[config.mk]
export PLATFORM = ihp-sg13g2
export DESIGN_NAME = ad9739_dly_ctrl
export DESIGN_NICKNAME = d
export VERILOG_FILES = /design/src/rtl/ad9739_dly_ctrl.sv
export SDC_FILE = /design/constraint.sdc
export NUM_CORES = 1
export LEC_CHECK = 0
export ABC_CLOCK_PERIOD_IN_PS = 1880
export BUFFER_PORTS_ARGS = -buffer_cell sg13g2_buf_2
export CAP_MARGIN = 20
export CORE_MARGIN = 20
export CORE_UTILIZATION = 45
export CTS_BUF_LIST = sg13g2_buf_8
export DETAILED_ROUTE_END_ITERATION = 12
export PLACE_DENSITY_LB_ADDON = 0.1
export SYNTH_ARGS = -nofsm -noshare
export SYNTH_HDL_FRONTEND = slang
export SYNTH_SLANG_ARGS = --single-unit
[constraint.sdc]
create_clock -name dac_clk -period 1.88 [get_ports dac_clk]
set_input_delay 0.094 -clock dac_clk [delete_from_list [all_inputs] [get_ports dac_clk]]
set_output_delay 0.094 -clock dac_clk [all_outputs]
set_load 0.02 [all_outputs]
[src/rtl/ad9739_dly_ctrl.sv]
`timescale 1ns/1ps
// AD9739 LVDS delay-tap sequencer: loads taps, verifies readback with bounded retry, optional 0..31 sweep.
// Single write: dly_load one cycle after handshake, status SETTLE_CYCLES+2 cycles later; cfg_ready only in IDLE, no queuing.
module ad9739_dly_ctrl #(
  parameter int SETTLE_CYCLES = 4,
  parameter int MAX_RETRY     = 3,
  parameter int DWELL_CYCLES  = 1024
) (
  input  logic       dac_clk,
  input  logic       dac_rstn,
  input  logic       cfg_valid,
  output logic       cfg_ready,
  input  logic       cfg_sweep,
  input  logic [9:0] cfg_tap,
  output logic       dly_load,
  output logic [9:0] dly_cin,
  input  logic [9:0] dly_cout,
  output logic       busy,
  output logic       stat_done,
  output logic       stat_err,
  output logic [9:0] stat_tap,
  output logic       sweep_step
);

  localparam logic [2:0] ST_IDLE   = 3'd0;
  localparam logic [2:0] ST_LOAD   = 3'd1;
  localparam logic [2:0] ST_SETTLE = 3'd2;
  localparam logic [2:0] ST_CHECK  = 3'd3;
  localparam logic [2:0] ST_DWELL  = 3'd4;

  localparam int SETTLE_LAST = (SETTLE_CYCLES > 0) ? SETTLE_CYCLES - 1 : 0;
  localparam int DWELL_LAST  = (DWELL_CYCLES > 0) ? DWELL_CYCLES - 1 : 0;
  localparam int CNT_MAX     = (SETTLE_LAST > DWELL_LAST) ? SETTLE_LAST : DWELL_LAST;
  localparam int CW          = (CNT_MAX > 0) ? $clog2(CNT_MAX + 1) : 1;
  localparam int RW          = (MAX_RETRY > 0) ? $clog2(MAX_RETRY + 1) : 1;

  localparam logic [CW-1:0] SETTLE_INIT = CW'(SETTLE_LAST);
  localparam logic [CW-1:0] DWELL_INIT  = CW'(DWELL_LAST);
  localparam logic [RW-1:0] RETRY_LIMIT = RW'(MAX_RETRY);
  localparam logic [9:0]    TAP_END     = 10'h3FF;

  logic [2:0]    state_q, state_d;
  logic [CW-1:0] cnt_q, cnt_d;
  logic [RW-1:0] retry_q, retry_d;
  logic          sweep_q, sweep_d;
  logic [9:0]    tap_d;
  logic [9:0]    stat_tap_d;
  logic          done_d, err_d, step_d;

  // Each lane saturates at 31 so a lane can never wrap back to tap 0.
  function automatic logic [9:0] tap_next(input logic [9:0] t);
    logic [4:0] lane_a;
    logic [4:0] lane_b;
    lane_a = (t[4:0] == 5'd31) ? t[4:0] : t[4:0] + 5'd1;
    lane_b = (t[9:5] == 5'd31) ? t[9:5] : t[9:5] + 5'd1;
    return {lane_b, lane_a};
  endfunction

  always_comb begin
    state_d    = state_q;
    cnt_d      = cnt_q;
    retry_d    = retry_q;
    sweep_d    = sweep_q;
    tap_d      = dly_cin;
    stat_tap_d = stat_tap;
    done_d     = 1'b0;
    err_d      = 1'b0;
    step_d     = 1'b0;

    case (state_q)
      ST_IDLE: begin
        if (cfg_valid && cfg_ready) begin
          tap_d   = cfg_sweep ? 10'h000 : cfg_tap;
          sweep_d = cfg_sweep;
          retry_d = '0;
          state_d = ST_LOAD;
        end
      end

      ST_LOAD: begin
        if (SETTLE_CYCLES == 0) begin
          state_d = ST_CHECK;
        end else begin
          cnt_d   = SETTLE_INIT;
          state_d = ST_SETTLE;
        end
      end

      ST_SETTLE: begin
        if (cnt_q == '0) begin
          state_d = ST_CHECK;
        end else begin
          cnt_d = cnt_q - CW'(1);
        end
      end

      ST_CHECK: begin
        stat_tap_d = dly_cout;
        if (dly_cout == dly_cin) begin
          if (sweep_q) begin
            cnt_d   = DWELL_INIT;
            step_d  = (DWELL_INIT == '0);
            state_d = ST_DWELL;
          end else begin
            done_d  = 1'b1;
            state_d = ST_IDLE;
          end
        end else if (retry_q < RETRY_LIMIT) begin
          retry_d = retry_q + RW'(1);
          state_d = ST_LOAD;
        end else begin
          err_d   = 1'b1;
          state_d = ST_IDLE;
        end
      end

      ST_DWELL: begin
        if (cnt_q == '0) begin
          if (dly_cin == TAP_END) begin
            done_d  = 1'b1;
            state_d = ST_IDLE;
          end else begin
            tap_d   = tap_next(dly_cin);
            retry_d = '0;
            state_d = ST_LOAD;
          end
        end else begin
          cnt_d  = cnt_q - CW'(1);
          // Registered pulse lands in the final dwell cycle.
          step_d = (cnt_q == CW'(1));
        end
      end

      default: begin
        state_d = ST_IDLE;
      end
    endcase
  end

  always_ff @(posedge dac_clk or negedge dac_rstn) begin
    if (!dac_rstn) begin
      state_q    <= ST_IDLE;
      cnt_q      <= '0;
      retry_q    <= '0;
      sweep_q    <= 1'b0;
      dly_cin    <= 10'h000;
      dly_load   <= 1'b0;
      cfg_ready  <= 1'b1;
      busy       <= 1'b0;
      stat_done  <= 1'b0;
      stat_err   <= 1'b0;
      stat_tap   <= 10'h000;
      sweep_step <= 1'b0;
    end else begin
      state_q    <= state_d;
      cnt_q      <= cnt_d;
      retry_q    <= retry_d;
      sweep_q    <= sweep_d;
      dly_cin    <= tap_d;
      dly_load   <= (state_d == ST_LOAD);
      cfg_ready  <= (state_d == ST_IDLE);
      busy       <= (state_d != ST_IDLE);
      stat_done  <= done_d;
      stat_err   <= err_d;
      stat_tap   <= stat_tap_d;
      sweep_step <= step_d;
    end
  end

endmodule
==> results.py, run 1 <==
metrics = {
    "run_status": {
        "status": "finished clean",
    },
    "worst_setup_path": {
        "crit_fanout": 6,
        "arrival_ps": 1640,
        "worstPathRequired_ps": 1930,
        "startpoint": "cnt_q[4]",
        "r2r_slack_ps": 290,
        "r2r_start": "cnt_q[4]",
        "crit_path_end": "dly_cin[7]",
        "r2r_end": "dly_cin[7]",
        "cp-end-kind": "register",
        "cp-start-kind": "register",
        "reg2reg_depth": 7,
        "crit_type": "reg -> reg",
    },
    "cts": {
        "htreeDepth": 3,
        "clk_latency_ps": 170,
        "cts-root-buf": "buf_8",
        "numClockSinks": 42,
        "cts_tree": "built",
        "cts_hold_buf": 0,
        "cts.clk_slew.worst_paths_ps": 30,
        "cts_buffers": 9,
        "cts_resized": 0,
        "clk_path_buf_depth": 2,
        "post-cts-setup-buffers": 0,
    },
    "pwr": {
        "power.density_nw_per_um2": 782,
        "leakage_nw": 266,
        "power_w": 0.00384,
        "ir_drop_v": 0.00480,
    },
    "floorplan": {
        "n_tap_cell": 0,
        "start_util": 0.481,
        "core_area_sq_um": 8750,
        "die_height_um": 137,
        "io_pins": 50,
        "rows": 24,
        "fp.dieW_um": 137,
        "die_area_sq_um": 18700,
    },
    "synthesis": {
        "syn_avg_cell_area_sq_um": 16.9,
        "synth_fp_nets": 273,
        "yosys_warnings": 1,
        "synth_area_sq_um": 4210,
        "seq_area_frac_synth": 0.489,
        "syn-instance-count": 249,
        "synthFlopType": "dfrbpq_1",
        "synth.lib_cells_used.distinct": 33,
        "synth_seq_cells": 42,
    },
    "routing": {
        "num_vias": 1976,
        "wirelength_um": 8320,
        "route.detailed.drc": 0,
        "via_per_inst": 6.10,
        "drt-metal2-wl_um": 4310,
        "wl_metal4_um": 131,
        "final_antenna_net_count": 0,
        "route.metal3.wl_um": 3880,
        "dr.pass1.iters": 4,
        "drt-wirelength-per-cell_um": 25.7,
        "drt_iter0_drc": 61,
    },
    "global_routing": {
        "grt_max_degree": 9,
        "grt_pass1_wl_um": 13000,
        "track_usage": 0.0643,
        "antenna_found_initial": 0,
        "grt-ovfl-total": 0,
        "grt_pass1_vias": 2102,
    },
    "cells_and_area": {
        "synthToLayoutAreaGrowth_pct": 16.8,
        "nets": 344,
        "fin_util": 0.561,
        "drive_gt1_frac": 0.204,
        "num_antenna_cells": 0,
    },
    "sta": {
        "drv_fanout": 0,
        "hold_viol": 0,
        "skew_ps": 5.40,
        "worst_slack_ps": 288,
        "period_needed_ps": 1590,
        "fmax_mhz": 628,
        "final-setup-viol-count": 0,
        "fin_crit_sh": 0.847,
        "worst_slew_pin_slew_ps": 351,
        "fin_tns_setup_ps": 0,
        "rsz0062_at_grt": "false",
        "slew_headroom": 0.860,
        "maxSlewViolCount": 0,
    },
    "place": {
        "io_buffers": 49,
        "dp_hpwl_um": 6430,
        "gp_congestion": 0.473,
        "pre_cts_slack_ps": 310,
    },
    "run": {
        "max_cap_viol_count": 0,
    },
    "hold_path": {
        "hold_class": "in -> reg",
    },
}
worst min path at each step:
stage / from / endpoint / slack, ps / depth (start not counted)
2_1_floorplan: dac_rstn / busy / 190 / 0
3_3_place_gp: sweep_q / state_q[2] / 280 / 2
3_5_place_dp: sweep_q / state_q[2] / 280 / 2
4_1_cts: dly_cout[6] / stat_tap[6] / 120 / 2
5_1_grt: dly_cout[0] / stat_tap[0] / 120 / 2
6_report: cfg_tap[4] / dly_cin[4] / 120 / 3
cells by family after synthesis:
family	share of synthesized area
AO/OA/AOI/OAI	0.147
XOR/XNOR	0.0414
buffers and inverters	0.0492
flip-flops	0.489
multiplexers	0.0561
AND/OR/NAND/NOR	0.217
power by group:
part	internal [W]	switching [W]
Clock	0.000361	0.000241
Combinational	0.000547	0.000678
Sequential	0.00177	0.000247
through the flow:
step	std cells	hold slack [ps]	instance area (sq um)
after global placement	309	284	4670
after floorplan	249	190	4210
after detailed placement	309	285	4670
after global routing	324	115	4910
final	324	121	4910
after CTS	324	116	4910
layer usage:
layer,vias up,GRT usage,share of wire
Metal5,-,0,0
Metal4,0,0.00102,0.016
Metal3,18,0.109,0.47
Metal2,902,0.152,0.52
Metal1,1056,-,-
cell usage after synthesis, types with 7 or more instances:
cell type	n	share of area
a21oi_1	7	0.015
a22oi_1	7	0.018
mux2_1	13	0.056
and2_1	13	0.028
nor2_1	21	0.036
xor2_1	10	0.035
nor4_1	7	0.018
o21ai_1	35	0.076
dfrbpq_1	42	0.49
nand2_1	15	0.026
inv_1	14	0.018
nand3_1	9	0.019
placed cells by master, fill, tap and decap left out, types with 6 or more instances in the layout:
| cell | instances |
|---|---|
| nor4_1 | 7 |
| inv_1 | 20 |
| buf_1 | 19 |
| nor2b_1 | 6 |
| nand3_1 | 9 |
| mux2_1 | 13 |
| a22oi_1 | 7 |
| buf_8 | 9 |
| xor2_1 | 10 |
| a21oi_1 | 7 |
| buf_2 | 50 |
| and2_1 | 13 |
| nand2_1 | 15 |
| dfrbpq_1 | 42 |
| nor2_1 | 21 |
| a21o_1 | 6 |
| o21ai_1 | 35 |
final cells by class:
cell class	count	area [sq um]
timing repair buffer	69	591
clock buffer	9	212
multi-input combinational	184	1940
inverter	14	76.2
sequential	42	2060
fill	492	3840
clock inverter	6	32.7
flip-flops by register name, indices dropped and copies added, names as in the netlist, 2 cells and up:
| signal | flops |
|---|---|
| retry_q | 2 |
| dly_cin | 10 |
| stat_tap | 10 |
| cnt_q | 10 |
| state_q | 3 |
worst max-delay path, cell delays in order (launching register included):
cell and delay, ps:
dfrbpq_1 210, nor4_1 320, nand2_2 150, nor4_2 260
a21oi_2 180, buf_1 170, o21ai_1 130, o21ai_1 60
Note: power is estimated with default switching activity, not from simulation.
==> run 2, diff against run 1 <==
--- a/config.mk
+++ b/config.mk
@@ -5,7 +5,7 @@
 export SDC_FILE = /design/constraint.sdc
 export NUM_CORES = 1
 export LEC_CHECK = 0
-export ABC_CLOCK_PERIOD_IN_PS = 1880
+export ABC_CLOCK_PERIOD_IN_PS = 1300
 export BUFFER_PORTS_ARGS = -buffer_cell sg13g2_buf_2
 export CAP_MARGIN = 20
 export CORE_MARGIN = 20
==> constraint.sdc (replaced) <==
create_clock -name dac_clk -period 1.3 [get_ports dac_clk]
set_input_delay 0.065 -clock dac_clk [delete_from_list [all_inputs] [get_ports dac_clk]]
set_output_delay 0.065 -clock dac_clk [all_outputs]
set_load 0.02 [all_outputs]
==> results.py, run 2 (synthesis results as in run 1) <==
metrics = {
    "run_status": {
        "status": "complete, but fails checks",
        "violations": "negative setup slack",
    },
    "cts": {
        "htreeDepth": 3,
        "numClockSinks": 42,
        "cts_tree": "built",
        "cts.clk_slew.worst_paths_ps": 30,
        "clk_path_buf_depth": 2,
        "clk_latency_ps": 170,
        "cts_buffers": 9,
        "cts-root-buf": "buf_8",
    },
    "worst_setup_path": {
        "reg2reg_depth": 8,
        "worstPathCellList": "nor4_2 > buf_2 > nand2_2 > nor4_2 > a21oi_2 > buf_1 > nor4_2 > or2_1",
        "crit_top_cell": "nor4_2",
        "worstPathRequired_ps": 1350,
        "crit_fanout": 6,
        "r2r_start": "cnt_q[7]",
        "slowest_delay_ps": 210,
        "crit_type": "reg -> reg",
        "r2r_end": "dly_cin[5]",
        "arrival_ps": 1360,
        "cp-start-kind": "register",
        "cp-end-kind": "register",
        "r2r_slack_ps": -1,
        "crit_path_top_delay_cell": "nor4_2",
    },
    "global_routing": {
        "track_usage": 0.0681,
        "grt-ovfl-total": 0,
        "antenna_found_initial": 0,
        "grt_max_degree": 9,
        "grt_pass1_vias": 2186,
        "grt_pass1_wl_um": 13800,
    },
    "routing": {
        "wirelength_um": 9010,
        "route.metal3.wl_um": 3990,
        "drt-wirelength-per-cell_um": 23.5,
        "via_per_inst": 5.72,
        "dr.pass1.iters": 4,
        "wl_metal4_um": 204,
        "num_vias": 2198,
        "final_antenna_net_count": 0,
        "drt_iter0_drc": 129,
        "route.detailed.drc": 0,
        "drt-metal2-wl_um": 4810,
    },
    "place": {
        "io_buffers": 49,
        "pre_cts_slack_ps": -27.8,
        "dp_cells": 351,
        "dp_hpwl_um": 7140,
        "gp_congestion": 0.472,
    },
    "floorplan": {
        "fp.dieW_um": 137,
        "io_pins": 50,
        "rows": 24,
        "n_tap_cell": 0,
        "die_area_sq_um": 18700,
        "die_height_um": 137,
        "start_util": 0.481,
        "core_area_sq_um": 8750,
    },
    "sta": {
        "final-setup-viol-count": 1,
        "rsz0062_at_grt": "true",
        "drv_fanout": 0,
        "worst_slack_ps": -1.30,
        "slew_headroom": 0.871,
        "maxSlewViolCount": 0,
        "period_needed_ps": 1300,
        "hold_viol": 0,
        "skew_ps": 3.49,
        "fmax_mhz": 768,
        "fin_tns_setup_ps": -1.30,
        "worst_slew_pin_slew_ps": 324,
        "fin_crit_sh": 1.00,
    },
    "pwr": {
        "power.density_nw_per_um2": 1090,
        "leakage_nw": 235,
        "power_w": 0.00597,
        "ir_drop_v": 0.00792,
    },
    "cells_and_area": {
        "layout_common_cells": "buf_1, buf_2, o21ai_1, dfrbpq_1",
        "drive_gt1_frac": 0.240,
        "final_common_cell": "buf_1",
        "num_antenna_cells": 0,
        "nFillCells": 462,
        "nets": 403,
        "final_cells": 384,
        "synthToLayoutAreaGrowth_pct": 30.6,
        "reg.largest.list": "cnt_q (10), dly_cin (10), stat_tap (10)",
        "fin_util": 0.627,
    },
    "hold_path": {
        "min_to": "sweep_q",
        "holdCritStartpoint": "cfg_sweep",
        "hold_depth": 3,
        "hold_class": "in -> reg",
    },
    "run": {
        "max_cap_viol_count": 0,
    },
}
-- run 2: cell types whose count changed in the layout (fill, tap and decap cells not counted), sizes merged --
cell / change
buf: +59
inv: +1
-- run 2: worst max-delay path by stage --
| stage | from | cells past startpoint | slack [ps] | to |
|---|---|---|---|---|
| global route | cnt_q[7] | 8 | -70 | dly_cin[5] |
| floorplan | cnt_q[3] | 6 | -110 | cnt_q[0] |
| finish | cnt_q[7] | 8 | -1 | dly_cin[5] |
| CTS | dly_cin[7] | 6 | 0.6 | cnt_q[2] |
| detailed placement | dly_cin[8] | 6 | -30 | busy |
| global placement | dly_cin[8] | 6 | -20 | busy |
-- run 2: final cells by class --
cell class	count	area, sq um	share of cell area
multi-input cells	184	2000	0.363
flip-flops and latches	42	2070	0.377
clock inverters	7	38.1	0.00694
clock buffers	9	212	0.0387
repair buffers	128	1100	0.200
inverters	14	76.2	0.0139
-- run 2: metrics by stage --
stage                     hold slack (ps)  instance area (sq um)
final                                94.0                   5490
after CTS                            84.2                   5270
after global routing                 77.7                   5490
after detailed placement              268                   5010
after global placement                267                   5010
after floorplan                       161                   4210
-- run 2: per-layer routing --
| layer | GRT usage | vias up | part of all wire |
|---|---|---|---|
| Metal1 | - | 1177 | - |
| Metal2 | 0.172 | 983 | 0.53 |
| Metal3 | 0.106 | 38 | 0.44 |
| Metal4 | 0.00153 | 0 | 0.023 |
| Metal5 | 0 | - | 0 |
-- run 2: timing repair --
action / CTS / global route
setup endpoints to repair: 3 / 24
hold buffers: 0 / 0
setup buffers: 2 / 15
pin swaps: 1 / 18
gates resized for setup: 1 / 17
-- run 2: where the power goes --
group	switching (W)	internal, W
combinational	0.00123	0.00105
sequential	0.000237	0.00257
clock	0.000355	0.000525
-- run 2: worst max-delay path: cells and delay by family (launching register included) --
family | cells | cell delay [ps]
AND/OR/NAND/NOR | 5 | 610
buffers and inverters | 2 | 230
flip-flops | 1 | 180
AO/OA/AOI/OAI | 1 | 160
==> run 3, diff against run 2 <==
--- a/config.mk
+++ b/config.mk
@@ -13,6 +13,7 @@
 export CTS_BUF_LIST = sg13g2_buf_8
 export DETAILED_ROUTE_END_ITERATION = 12
 export PLACE_DENSITY_LB_ADDON = 0.1
+export SETUP_SLACK_MARGIN = 0.2
 export SYNTH_ARGS = -nofsm -noshare
 export SYNTH_HDL_FRONTEND = slang
 export SYNTH_SLANG_ARGS = --single-unit
==> results.py, run 3 (synthesis results as in run 1) <==
metrics = {
    "place": {
        "pre_cts_slack_ps": -54.0,
        "gp_congestion": 0.464,
        "io_buffers": 49,
        "dp_hpwl_um": 6910,
    },
    "floorplan": {
        "n_tap_cell": 0,
        "fp.dieW_um": 137,
        "die_height_um": 137,
        "start_util": 0.481,
        "rows": 24,
        "die_area_sq_um": 18700,
        "core_area_sq_um": 8750,
        "io_pins": 50,
    },
    "sta": {
        "slew_headroom": 0.902,
        "rsz0062_at_grt": "true",
        "maxSlewViolCount": 0,
        "final-setup-viol-count": 4,
        "period_needed_ps": 1320,
        "worst_slack_ps": -23.8,
        "drv_fanout": 0,
        "skew_ps": 3.60,
        "worst_slew_pin_slew_ps": 246,
        "fin_crit_sh": 1.02,
        "hold_viol": 0,
        "fmax_mhz": 755,
    },
    "worst_setup_path": {
        "cp-end-kind": "register",
        "worstPathRequired_ps": 1350,
        "r2r_end": "cfg_ready",
        "reg2reg_depth": 8,
        "r2r_slack_ps": -20,
        "crit_fanout": 3,
        "crit_type": "reg -> reg",
        "arrival_ps": 1380,
        "cp-start-kind": "register",
        "r2r_start": "cnt_q[1]",
    },
    "pwr": {
        "ir_drop_v": 0.0137,
        "power.density_nw_per_um2": 1090,
        "power_w": 0.00615,
        "leakage_nw": 233,
    },
    "cts": {
        "cts.clk_slew.worst_paths_ps": 30,
        "cts_buffers": 9,
        "cts_tree": "built",
        "cts_hold_buf": 0,
        "cts-root-buf": "buf_8",
        "clk_latency_ps": 170,
        "numClockSinks": 42,
        "clk_path_buf_depth": 2,
        "htreeDepth": 3,
    },
    "global_routing": {
        "grt_pass1_vias": 2254,
        "grt_pass1_wl_um": 14100,
        "grt-ovfl-total": 0,
        "track_usage": 0.0689,
        "grt_max_degree": 9,
        "antenna_found_initial": 0,
    },
    "cells_and_area": {
        "drive_gt1_frac": 0.283,
        "nFillCells": 444,
        "regArea_sq_um": 2080,
        "nets": 412,
        "layout_common_cells": "buf_1, buf_2, o21ai_1",
        "final_common_cell": "buf_1",
        "synthToLayoutAreaGrowth_pct": 34.6,
        "multi_input_area_sq_um": 2020,
        "num_antenna_cells": 0,
        "reg.largest.list": "cnt_q (10), dly_cin (10), stat_tap (10)",
    },
    "run": {
        "max_cap_viol_count": 0,
    },
    "routing": {
        "drt_iter0_drc": 92,
        "wirelength_um": 9170,
        "final_antenna_net_count": 0,
        "route.detailed.drc": 0,
        "via_per_inst": 5.76,
        "num_vias": 2257,
        "dr.pass1.iters": 4,
        "drt-wirelength-per-cell_um": 23.4,
    },
    "run_status": {
        "status": "complete, but fails checks",
        "violations": "negative setup slack",
    },
    "hold_path": {
        "min_to": "stat_tap[7]",
        "hold_depth": 2,
        "hold_class": "in -> reg",
        "holdCritStartpoint": "dly_cout[7]",
    },
}
## run 3: changes by cell type in the layout (fill, tap and decap cells not counted), sizes merged
cell  delta
buf      +9
inv      -1
## run 3: critical path: stages, from the launching register on
cell and delay (ps):
dfrbpq_2 190, nor4_2 220, nand2_2 100, nor4_2 220, buf_1 130, buf_2 80
a221oi_1 80, o21ai_1 90, a21o_1 110
## run 3: per-stage QoR
| stage | instance area [sq um] | setup TNS (ps) | util | instances | hold slack, ps |
|---|---|---|---|---|---|
| 3_3_place_gp | 4930 | -55.7 | 0.563 | 339 | 267 |
| 4_1_cts | 5500 | 0 | 0.629 | 384 | 89.8 |
| 2_1_floorplan | 4240 | -433 | - | 249 | 161 |
| 6_report | 5660 | -63.8 | 0.647 | 392 | 99.0 |
| 5_1_grt | 5660 | -908 | 0.647 | 392 | 89.5 |
| 3_5_place_dp | 4930 | -171 | 0.563 | 339 | 269 |
## run 3: where the power goes
group | switching (W) | internal (W)
combinational | 0.00125 | 0.00119
clock | 0.000347 | 0.000522
sequential | 0.000250 | 0.00259
## run 3: repair_timing
item / in CTS / in global routing
endpoints found under the setup margin: 37 / 38
setup buffers: 30 / 8
resized for setup: 27 / 16
pin swaps: 16 / 18
cloned: 0 / 0
## run 3: per-layer routing
metal,vias up,track usage,wire length (um)
Metal5,-,0,0
Metal4,0,0,258
Metal3,47,0.109,3940
Metal2,1018,0.175,4970
Metal1,1192,-,-
## run 3: worst max-delay path by stage
stage             start  slack (ps)         end  cells after the start
3_3_place_gp   cnt_q[7]         -20  dly_cin[8]                      8
2_1_floorplan  cnt_q[3]        -110    cnt_q[0]                      6
3_5_place_dp   cnt_q[7]         -50  dly_cin[6]                      8
4_1_cts        cnt_q[7]          10  dly_cin[9]                      8
5_1_grt        cnt_q[7]        -110    cnt_q[9]                     13
6_report       cnt_q[1]         -20   cfg_ready                      8
## run 3: final cells by class
| type | instances | area share |
|---|---|---|
| sequential | 42 | 0.367 |
| clock inverter | 6 | 0.00577 |
| clock buffer | 9 | 0.0375 |
| multi-input combinational | 184 | 0.357 |
| inverter | 14 | 0.0135 |
| timing repair buffer | 137 | 0.219 |
